[config.mk]
export PLATFORM = asap7
export DESIGN_NAME = nco_sweep_ctrl
export DESIGN_NICKNAME = d
export VERILOG_FILES = /design/src/rtl/nco_sweep_pkg.sv /design/src/rtl/nco_sweep_addsat.sv /design/src/rtl/nco_sweep_ctrl.sv
export SDC_FILE = /design/constraint.sdc
export NUM_CORES = 1
export LEC_CHECK = 0
export BUFFER_PORTS_ARGS = -buffer_cell BUFx2_ASAP7_75t_R
export CAP_MARGIN = 20
export CORE_ASPECT_RATIO = 0.5
export CORE_MARGIN = 1.5
export CORE_UTILIZATION = 60
export CORNER = TC
export CTS_CLUSTER_SIZE = 12
export DETAILED_ROUTE_END_ITERATION = 16
export PLACE_DENSITY = 0.89
export SYNTH_ARGS = -nofsm -noshare
export SYNTH_HDL_FRONTEND = slang
export SYNTH_SLANG_ARGS = --single-unit
[constraint.sdc]
# times in ps, capacitances in fF
create_clock -name clk -period 870 [get_ports clk]
set_input_delay 261 -clock clk [delete_from_list [all_inputs] [get_ports clk]]
set_output_delay 261 -clock clk [all_outputs]
set_load 5 [all_outputs]
[src/rtl/nco_sweep_pkg.sv]
// Shared types and defaults for the NCO frequency-sweep sequencer.
package nco_sweep_pkg;

  localparam int unsigned FwDefault = 32;
  localparam int unsigned CwDefault = 16;

  typedef enum logic [1:0] {
    StIdle,
    StArm,
    StDwell,
    StDone
  } state_e;

endpackage

[src/rtl/nco_sweep_addsat.sv]
// Tuning-word adder: unsigned freq plus two's-complement step.
// Saturates at 0 / all-ones when NCO_SWEEP_SAT_EN is defined, wraps otherwise.
module nco_sweep_addsat
  import nco_sweep_pkg::*;
#(
  parameter int unsigned FW = FwDefault
) (
  input  logic [FW-1:0] freq_i,
  input  logic [FW-1:0] step_i,
  output logic [FW-1:0] sum_o
);

`ifdef NCO_SWEEP_SAT_EN
  logic [FW:0] raw;

  assign raw = {1'b0, freq_i} + {1'b0, step_i};

  // Carry-out set on a positive step means overflow; clear on a negative step means underflow.
  always_comb begin
    sum_o = raw[FW-1:0];
    if (!step_i[FW-1] && raw[FW]) begin
      sum_o = '1;
    end else if (step_i[FW-1] && !raw[FW]) begin
      sum_o = '0;
    end
  end
`else
  assign sum_o = freq_i + step_i;
`endif

endmodule

[src/rtl/nco_sweep_ctrl.sv]
// Stepped linear frequency-sweep sequencer driving the NCO tuning word and enable.
// Optional saturating step arithmetic via NCO_SWEEP_SAT_EN (see nco_sweep_addsat).
module nco_sweep_ctrl
  import nco_sweep_pkg::*;
#(
  parameter int unsigned FW = FwDefault,
  parameter int unsigned CW = CwDefault
) (
  input  logic          clk,
  input  logic          rst,
  input  logic          cfg_valid,
  output logic          cfg_ready,
  input  logic [FW-1:0] cfg_start,
  input  logic [FW-1:0] cfg_step,
  input  logic [CW-1:0] cfg_count,
  input  logic [CW-1:0] cfg_dwell,
  input  logic          cfg_repeat,
  input  logic          cfg_trig,
  input  logic          trig,
  input  logic          abort,
  output logic [FW-1:0] freq,
  output logic          nco_en,
  output logic          step_strobe,
  output logic          wrap_strobe,
  output logic          busy,
  output logic          done
);

  state_e        state_q, state_d;
  logic [FW-1:0] freq_q, freq_d;
  logic [FW-1:0] start_q, start_d;
  logic [FW-1:0] inc_q, inc_d;
  logic [CW-1:0] last_idx_q, last_idx_d;
  logic [CW-1:0] dwell_ld_q, dwell_ld_d;
  logic [CW-1:0] idx_q, idx_d;
  logic [CW-1:0] dwell_cnt_q, dwell_cnt_d;
  logic          repeat_q, repeat_d;
  logic          nco_en_q, nco_en_d;
  logic          step_strobe_q, step_strobe_d;
  logic          wrap_strobe_q, wrap_strobe_d;
  logic          done_q, done_d;
  logic [FW-1:0] step_sum;

  // Zero-length fields behave as length one, so the terminal value is max(v,1)-1.
  function automatic logic [CW-1:0] floor_m1(input logic [CW-1:0] v);
    return (v == '0) ? '0 : v - CW'(1);
  endfunction

  nco_sweep_addsat #(
    .FW(FW)
  ) u_addsat (
    .freq_i(freq_q),
    .step_i(inc_q),
    .sum_o (step_sum)
  );

  assign cfg_ready   = (state_q == StIdle) && !abort;
  assign busy        = (state_q != StIdle);
  assign freq        = freq_q;
  assign nco_en      = nco_en_q;
  assign step_strobe = step_strobe_q;
  assign wrap_strobe = wrap_strobe_q;
  assign done        = done_q;

  always_comb begin
    state_d       = state_q;
    freq_d        = freq_q;
    start_d       = start_q;
    inc_d         = inc_q;
    last_idx_d    = last_idx_q;
    dwell_ld_d    = dwell_ld_q;
    idx_d         = idx_q;
    dwell_cnt_d   = dwell_cnt_q;
    repeat_d      = repeat_q;
    nco_en_d      = nco_en_q;
    step_strobe_d = 1'b0;
    wrap_strobe_d = 1'b0;
    done_d        = 1'b0;

    unique case (state_q)
      StIdle: begin
        nco_en_d = 1'b0;
        if (cfg_valid && cfg_ready) begin
          start_d     = cfg_start;
          inc_d       = cfg_step;
          last_idx_d  = floor_m1(cfg_count);
          dwell_ld_d  = floor_m1(cfg_dwell);
          repeat_d    = cfg_repeat;
          freq_d      = cfg_start;
          idx_d       = '0;
          dwell_cnt_d = floor_m1(cfg_dwell);
          state_d     = cfg_trig ? StArm : StDwell;
          nco_en_d    = !cfg_trig;
        end
      end
      StArm: begin
        if (abort) begin
          state_d  = StIdle;
          nco_en_d = 1'b0;
        end else if (trig) begin
          state_d     = StDwell;
          nco_en_d    = 1'b1;
          dwell_cnt_d = dwell_ld_q;
        end
      end
      StDwell: begin
        if (abort) begin
          state_d  = StIdle;
          nco_en_d = 1'b0;
        end else if (dwell_cnt_q != '0) begin
          dwell_cnt_d = dwell_cnt_q - CW'(1);
        end else if (idx_q != last_idx_q) begin
          freq_d        = step_sum;
          idx_d         = idx_q + CW'(1);
          dwell_cnt_d   = dwell_ld_q;
          step_strobe_d = 1'b1;
        end else if (repeat_q) begin
          freq_d        = start_q;
          idx_d         = '0;
          dwell_cnt_d   = dwell_ld_q;
          wrap_strobe_d = 1'b1;
        end else begin
          state_d  = StDone;
          nco_en_d = 1'b0;
          done_d   = 1'b1;
        end
      end
      StDone: begin
        state_d  = StIdle;
        nco_en_d = 1'b0;
      end
      default: begin
        state_d  = StIdle;
        nco_en_d = 1'b0;
      end
    endcase
  end

  always_ff @(posedge clk or posedge rst) begin
    if (rst) begin
      state_q       <= StIdle;
      freq_q        <= '0;
      start_q       <= '0;
      inc_q         <= '0;
      last_idx_q    <= '0;
      dwell_ld_q    <= '0;
      idx_q         <= '0;
      dwell_cnt_q   <= '0;
      repeat_q      <= 1'b0;
      nco_en_q      <= 1'b0;
      step_strobe_q <= 1'b0;
      wrap_strobe_q <= 1'b0;
      done_q        <= 1'b0;
    end else begin
      state_q       <= state_d;
      freq_q        <= freq_d;
      start_q       <= start_d;
      inc_q         <= inc_d;
      last_idx_q    <= last_idx_d;
      dwell_ld_q    <= dwell_ld_d;
      idx_q         <= idx_d;
      dwell_cnt_q   <= dwell_cnt_d;
      repeat_q      <= repeat_d;
      nco_en_q      <= nco_en_d;
      step_strobe_q <= step_strobe_d;
      wrap_strobe_q <= wrap_strobe_d;
      done_q        <= done_d;
    end
  end

endmodule

==> impl_metrics.yaml, run 1 <==
flow_run:
  cap_violations: 0
detailed_routing:
  wl_mm: 3.86
  drc_errors: 0
  antenna_left: 0
  viasPerCell: 8.19
  via_count: 13100
  wl_per_cell_um: 2.42
  drtIter0Drc: 324
  firstDrtPassIters: 4
critical_path:
  cp-end-kind: "register"
  slowest_delay_ps: 133
  critPathRequiredTime_ps: 922
  critPathTopFamily: "simple AND/OR/NAND/NOR gates"
  crit_type: "input port to register"
  critPathBufInv: 1
  crit_chain: "BUFx2, NOR2x1, NAND2x1, AOI22x1, NAND2x1, OR2x2, OA211x2"
  cp-start-kind: "input port"
  cpMaxStageDelayCell: "NAND2x1"
  reg2reg_to: "freq[13]"
  r2r_cells: 7
  cp-startpoint: "abort"
  r2r_slack_ps: 290
  worstSetupPathDepth: 7
  cp-endpoint: "freq[13]"
  crit_arrival_ps: 695
  cpMostUsedCell: "NAND2x1"
  worstPathMaxFanout: 21
  rr_startpoint: "state_q[0]"
yosys:
  syn_inst: 1229
  ys_warn_count: 1
  syn_area_um2: 173
  synth-main-ff-cell: "DFFASRHQNx1"
  synth.distinct_cells: 41
  synth_top_area_cell: "DFFASRHQNx1"
  synthTopCellsByCount: "167 x DFFASRHQNx1, 138 x OA21x2, 136 x NAND2x1"
  synth_top_cell_area_share: 0.367
  async_flop_share: 1.00
  yosysSeqAreaShare: 0.367
  synth-seq-cells: 167
  synth_area_leaders: "DFFASRHQNx1 37%, OA21x2 8.2%, NAND2x1 6.9%"
  syn_area_per_cell_um2: 0.140
  synth_most_common_cell: "DFFASRHQNx1"
status:
  status: "finished, final reports clean"
clocking:
  clockRootBuffer: "BUFx8"
  numCtsBuffers: 17
  cts_sinks: 167
  clk_path_buf_depth: 2
  path_clk_slew_ps: 16
  cts_tree: "done"
  htreeDepth: 4
  cts_hold_buf: 0
  postCtsSetupRepairBufs: 0
  cts.repair.resized: 0
  clk_latency_ps: 83
layout:
  fin_util: 0.708
  areaGrowthSynthToFinish_pct: 13.9
  multiInputGateArea_um2: 101
  seq_area_um2: 63.3
  insertedDiodeCount: 0
  fin_nets: 1602
  fillers: 1324
  drive_gt1_frac: 0.392
die:
  die_y_um: 15.0
  io_pins: 141
  std_cell_rows: 43
  core_area_um2: 278
  die_w_um: 27.0
  die-area_um2: 405
  initial_core_util: 0.621
global_route:
  grt_max_degree: 117
  grt_pass1_vias: 12100
  grt-ovfl-total: 0
  grt_pass1_wl_mm: 6.11
  grt_usage: 0.115
sta:
  max_slew.worst_pin.slew_ps: 289
  slew_headroom: 0.0968
  post-route-period-util: 0.739
  rsz0062_at_grt: "false"
  hold_ws_ps: 59.6
  skew_ps: 9.97
  tns_ps: 0
  setup_ws_ps: 227
  drv_slew: 0
  setup_viol: 0
  min_period_ps: 643
  fmax_mhz: 1560
  hold_viol: 0
pwr:
  ir_drop_mv: 4.30
  p_int_mw: 1.12
  power_frac_seq: 0.284
  p_per_area_nw_per_um2: 9650
  comb_power_share: 0.577
  swShare: 0.408
  clkPwrFrac: 0.139
  power.leakage_nw: 137
  p_sw_mw: 0.775
place:
  dp_slack_ps: 154
  routabilityCongestion: 0.587
  io_buffer_count: 140
  hpwl_mm: 2.80
min_path:
  hp-class: "register to register"
final cells by class:
type / count / area share
inverter: 82 / 0.0185
multi-input combinational: 918 / 0.514
clock buffer: 22 / 0.0319
tap: 86 / 0.0128
clock inverter: 9 / 0.00912
tie: 167 / 0.0371
sequential: 167 / 0.322
timing repair buffer: 145 / 0.0544
how the worst min path moves through the flow:
| stage | slack (ps) | endpoint | cells after the start | startpoint |
|---|---|---|---|---|
| 2_1_floorplan | 56 | nco_en | 1 | nco_en |
| 3_3_place_gp | 58 | nco_en | 1 | nco_en |
| 3_5_place_dp | 60 | nco_en | 1 | nco_en |
| 4_1_cts | 59 | nco_en | 1 | nco_en |
| 5_1_grt | 61 | nco_en | 1 | nco_en |
| 6_report | 60 | dwell_ld_q[12] | 1 | dwell_ld_q[12] |
layout by cell type (no fill, tap or decap), types with 4 or more instances in the layout:
cell type and count:
DFFASRHQNx1 167, TIEHIx1 167, BUFx2 140, OA21x2 138, NAND2x1 136, AO21x1 90, INVx1 81, XNOR2x2 58
OR2x2 42, AOI21x1 42, OAI21x1 39, OA211x2 39, XOR2x2 39, AND2x2 37, OR3x1 37, NOR2x1 32
AND3x1 30, OR4x1 23, AND4x1 23, MAJx2 22, OA22x2 18, BUFx16f 16, OAI22x1 15, AOI22x1 7
OA31x2 7, OR5x1 5, AND5x1 5, AO221x1 5, AO31x2 4, AOI211x1 4, OA221x2 4, BUFx3 4
state kept, by name (all words and copies together) (netlist names):
name         cells
last_idx_q      16
step_strobe      1
nco_en           1
done             1
wrap_strobe      1
state_q          2
repeat_q         1
dwell_cnt_q     16
dwell_ld_q      16
idx_q           16
inc_q           32
freq            32
start_q         32
routing by layer:
layer | wire length [µm] | part of all wire | global-route usage
M3 | 1980 | 0.51 | 0.244
M2 | 1260 | 0.33 | 0.250
M5 | 162 | 0.042 | 0.0351
M6 | 0 | 0 | 0
M4 | 447 | 0.12 | 0.0272
M7 | 0 | 0 | 0
power by group through the flow:
| stage | clock network, mW | registers [mW] | logic, mW |
|---|---|---|---|
| 2_1_floorplan | 0 | 0.502 | 0.986 |
| 3_3_place_gp | 0 | 0.536 | 1.06 |
| 3_5_place_dp | 0 | 0.540 | 1.08 |
| 4_1_cts | 0.264 | 0.536 | 1.09 |
| 5_1_grt | 0.272 | 0.547 | 1.14 |
| 6_report | 0.264 | 0.538 | 1.09 |
cells by family (layout without fill, tap and decap cells):
group / after synthesis / in the layout / share of synthesized area
buf+inv: 143 / 258 / 0.0471
flops: 167 / 167 / 0.367
simple gates: 374 / 374 / 0.197
other cells: 1 / 167 / 0.000253
fa+ha+maj: 23 / 23 / 0.0179
compound gates: 424 / 424 / 0.281
xor+xnor: 97 / 97 / 0.0901
stage by stage:
stage,instance area (µm²),cells,power [mW]
floorplan,180,1395,1.49
global placement,189,1565,1.60
detailed placement,189,1565,1.62
CTS,197,1596,1.89
global route,197,1596,1.95
finish,197,1596,1.90
(Power assumes the default switching activity.)
==> run 2, diff against run 1 <==
CORE_UTILIZATION = 54   (was 60)
PLACE_DENSITY = 0.85   (was 0.89)
clock period = 530 ps   (was 870 ps; I/O delays follow)
==> run 2 against run 1 <==
First-iteration DRC count grew 7.4%. Register-to-register slack lost 220 ps. Die area grew 9.3%. Cell count grew 2.8%. Global-route usage shrank 0.78 points. Critical path depth grew 1.
==> impl_metrics.yaml, run 2 (synthesized netlist as in run 1, its figures left out) <==
layout:
  fin_nets: 1615
  drive_gt1_frac: 0.398
  areaGrowthSynthToFinish_pct: 15.3
  fin_cells: 1640
  insertedDiodeCount: 0
  final_cell_mix: "167 x DFFASRHQNx1, 167 x TIEHIx1, 140 x BUFx2"
clocking:
  clk_latency_ps: 81
  cts_tree: "done"
  cts_sinks: 167
  clk_path_buf_depth: 2
  path_clk_slew_ps: 15
  htreeDepth: 4
  cts_hold_buf: 0
  cts.repair.resized: 0
  postCtsSetupRepairBufs: 0
  clockRootBuffer: "BUFx8"
  numCtsBuffers: 17
detailed_routing:
  wl_mm: 3.93
  wl_per_cell_um: 2.39
  antenna_left: 0
  drtIter0Drc: 348
  viasPerCell: 8.00
  via_count: 13100
  drc_errors: 0
  firstDrtPassIters: 4
sta:
  hold_viol: 0
  drv_slew: 0
  min_period_ps: 461
  post-route-period-util: 0.870
  slew_headroom: 0.177
  fmax_mhz: 2170
  setup_viol: 0
  max_slew.worst_pin.slew_ps: 263
  rsz0062_at_grt: "false"
  skew_ps: 7.27
  tns_ps: 0
critical_path:
  worstPathMaxFanout: 37
  cp-start-kind: "register"
  crit_arrival_ps: 532
  crit_type: "register to register"
  cp-end-kind: "register"
  critPathRequiredTime_ps: 600
global_route:
  grt-ovfl-total: 0
  grt_pass1_wl_mm: 6.16
  grt_usage: 0.107
  grt_pass1_vias: 12100
  grt_max_degree: 122
pwr:
  p_per_area_nw_per_um2: 15600
  power.leakage_nw: 139
  ir_drop_mv: 4.96
flow_run:
  cap_violations: 0
die:
  core_area_um2: 313
  std_cell_rows: 46
  io_pins: 141
  die-area_um2: 442
  die_y_um: 15.6
  initial_core_util: 0.551
  die_w_um: 28.3
min_path:
  hp-class: "register to register"
place:
  placed_cells: 1608
  routabilityCongestion: 0.583
  hpwl_mm: 2.86
  io_buffer_count: 140
status:
  status: "finished, final reports clean"
==> run 2: per-stage QoR <==
stage	util	setup WS [ps]	total power, mW	hold WS [ps]	cell area [µm²]
2_1_floorplan	-	37.1	2.44	56.0	180
3_3_place_gp	0.610	27.9	2.64	60.1	191
3_5_place_dp	0.610	23.3	2.66	61.1	191
4_1_cts	0.635	72.8	3.09	60.5	199
5_1_grt	0.635	55.8	3.20	62.2	199
6_report	0.635	68.9	3.11	59.9	199
==> run 2: report_power, final <==
group | total [mW] | switching, mW | leakage [nW] | internal (mW)
sequential | 0.880 | 0.247 | 30.1 | 0.632
clock | 0.421 | 0.179 | 10.6 | 0.242
combinational | 1.80 | 0.852 | 98.5 | 0.953
==> run 2: layout make-up <==
class | count | area [µm²]
repair buffers | 158 | 12.2
flip-flops and latches | 167 | 63.3
inverters | 82 | 3.63
well taps | 116 | 3.38
clock buffers | 19 | 5.69
multi-input cells | 918 | 101
tie cells | 167 | 7.30
clock inverters | 13 | 2.38
fillers | 1556 | 114
==> run 2: path summary, 6_finish.rpt <==
kind	depth (start not counted)	slack (ps)	startpoint	to
max	8	69	dwell_cnt_q[0]	freq[11]
min	1	60	dwell_ld_q[12]	dwell_ld_q[12]
max reg2reg	8	69	dwell_cnt_q[0]	freq[11]
min reg2reg	1	60	dwell_ld_q[12]	dwell_ld_q[12]
max in group asynchronous	3	288	rst	last_idx_q[0]
min in group asynchronous	2	114	rst	inc_q[0]
==> run 2: layer usage <==
metal | routed length, µm | track usage | part of all wire
M7 | 0 | 0 | 0
M3 | 2040 | 0.230 | 0.52
M6 | 0 | 0 | 0
M4 | 427 | 0.0264 | 0.11
M2 | 1270 | 0.229 | 0.32
M5 | 186 | 0.0328 | 0.047
==> run 2: worst max-delay path: stages, from the launching register on <==
cell         delay, ps
DFFASRHQNx1         87
AND4x1              63
AND3x1              48
NAND2x1             33
AO31x2              31
AO32x2              62
BUFx6f              50
AO21x1              33
OA22x2              26
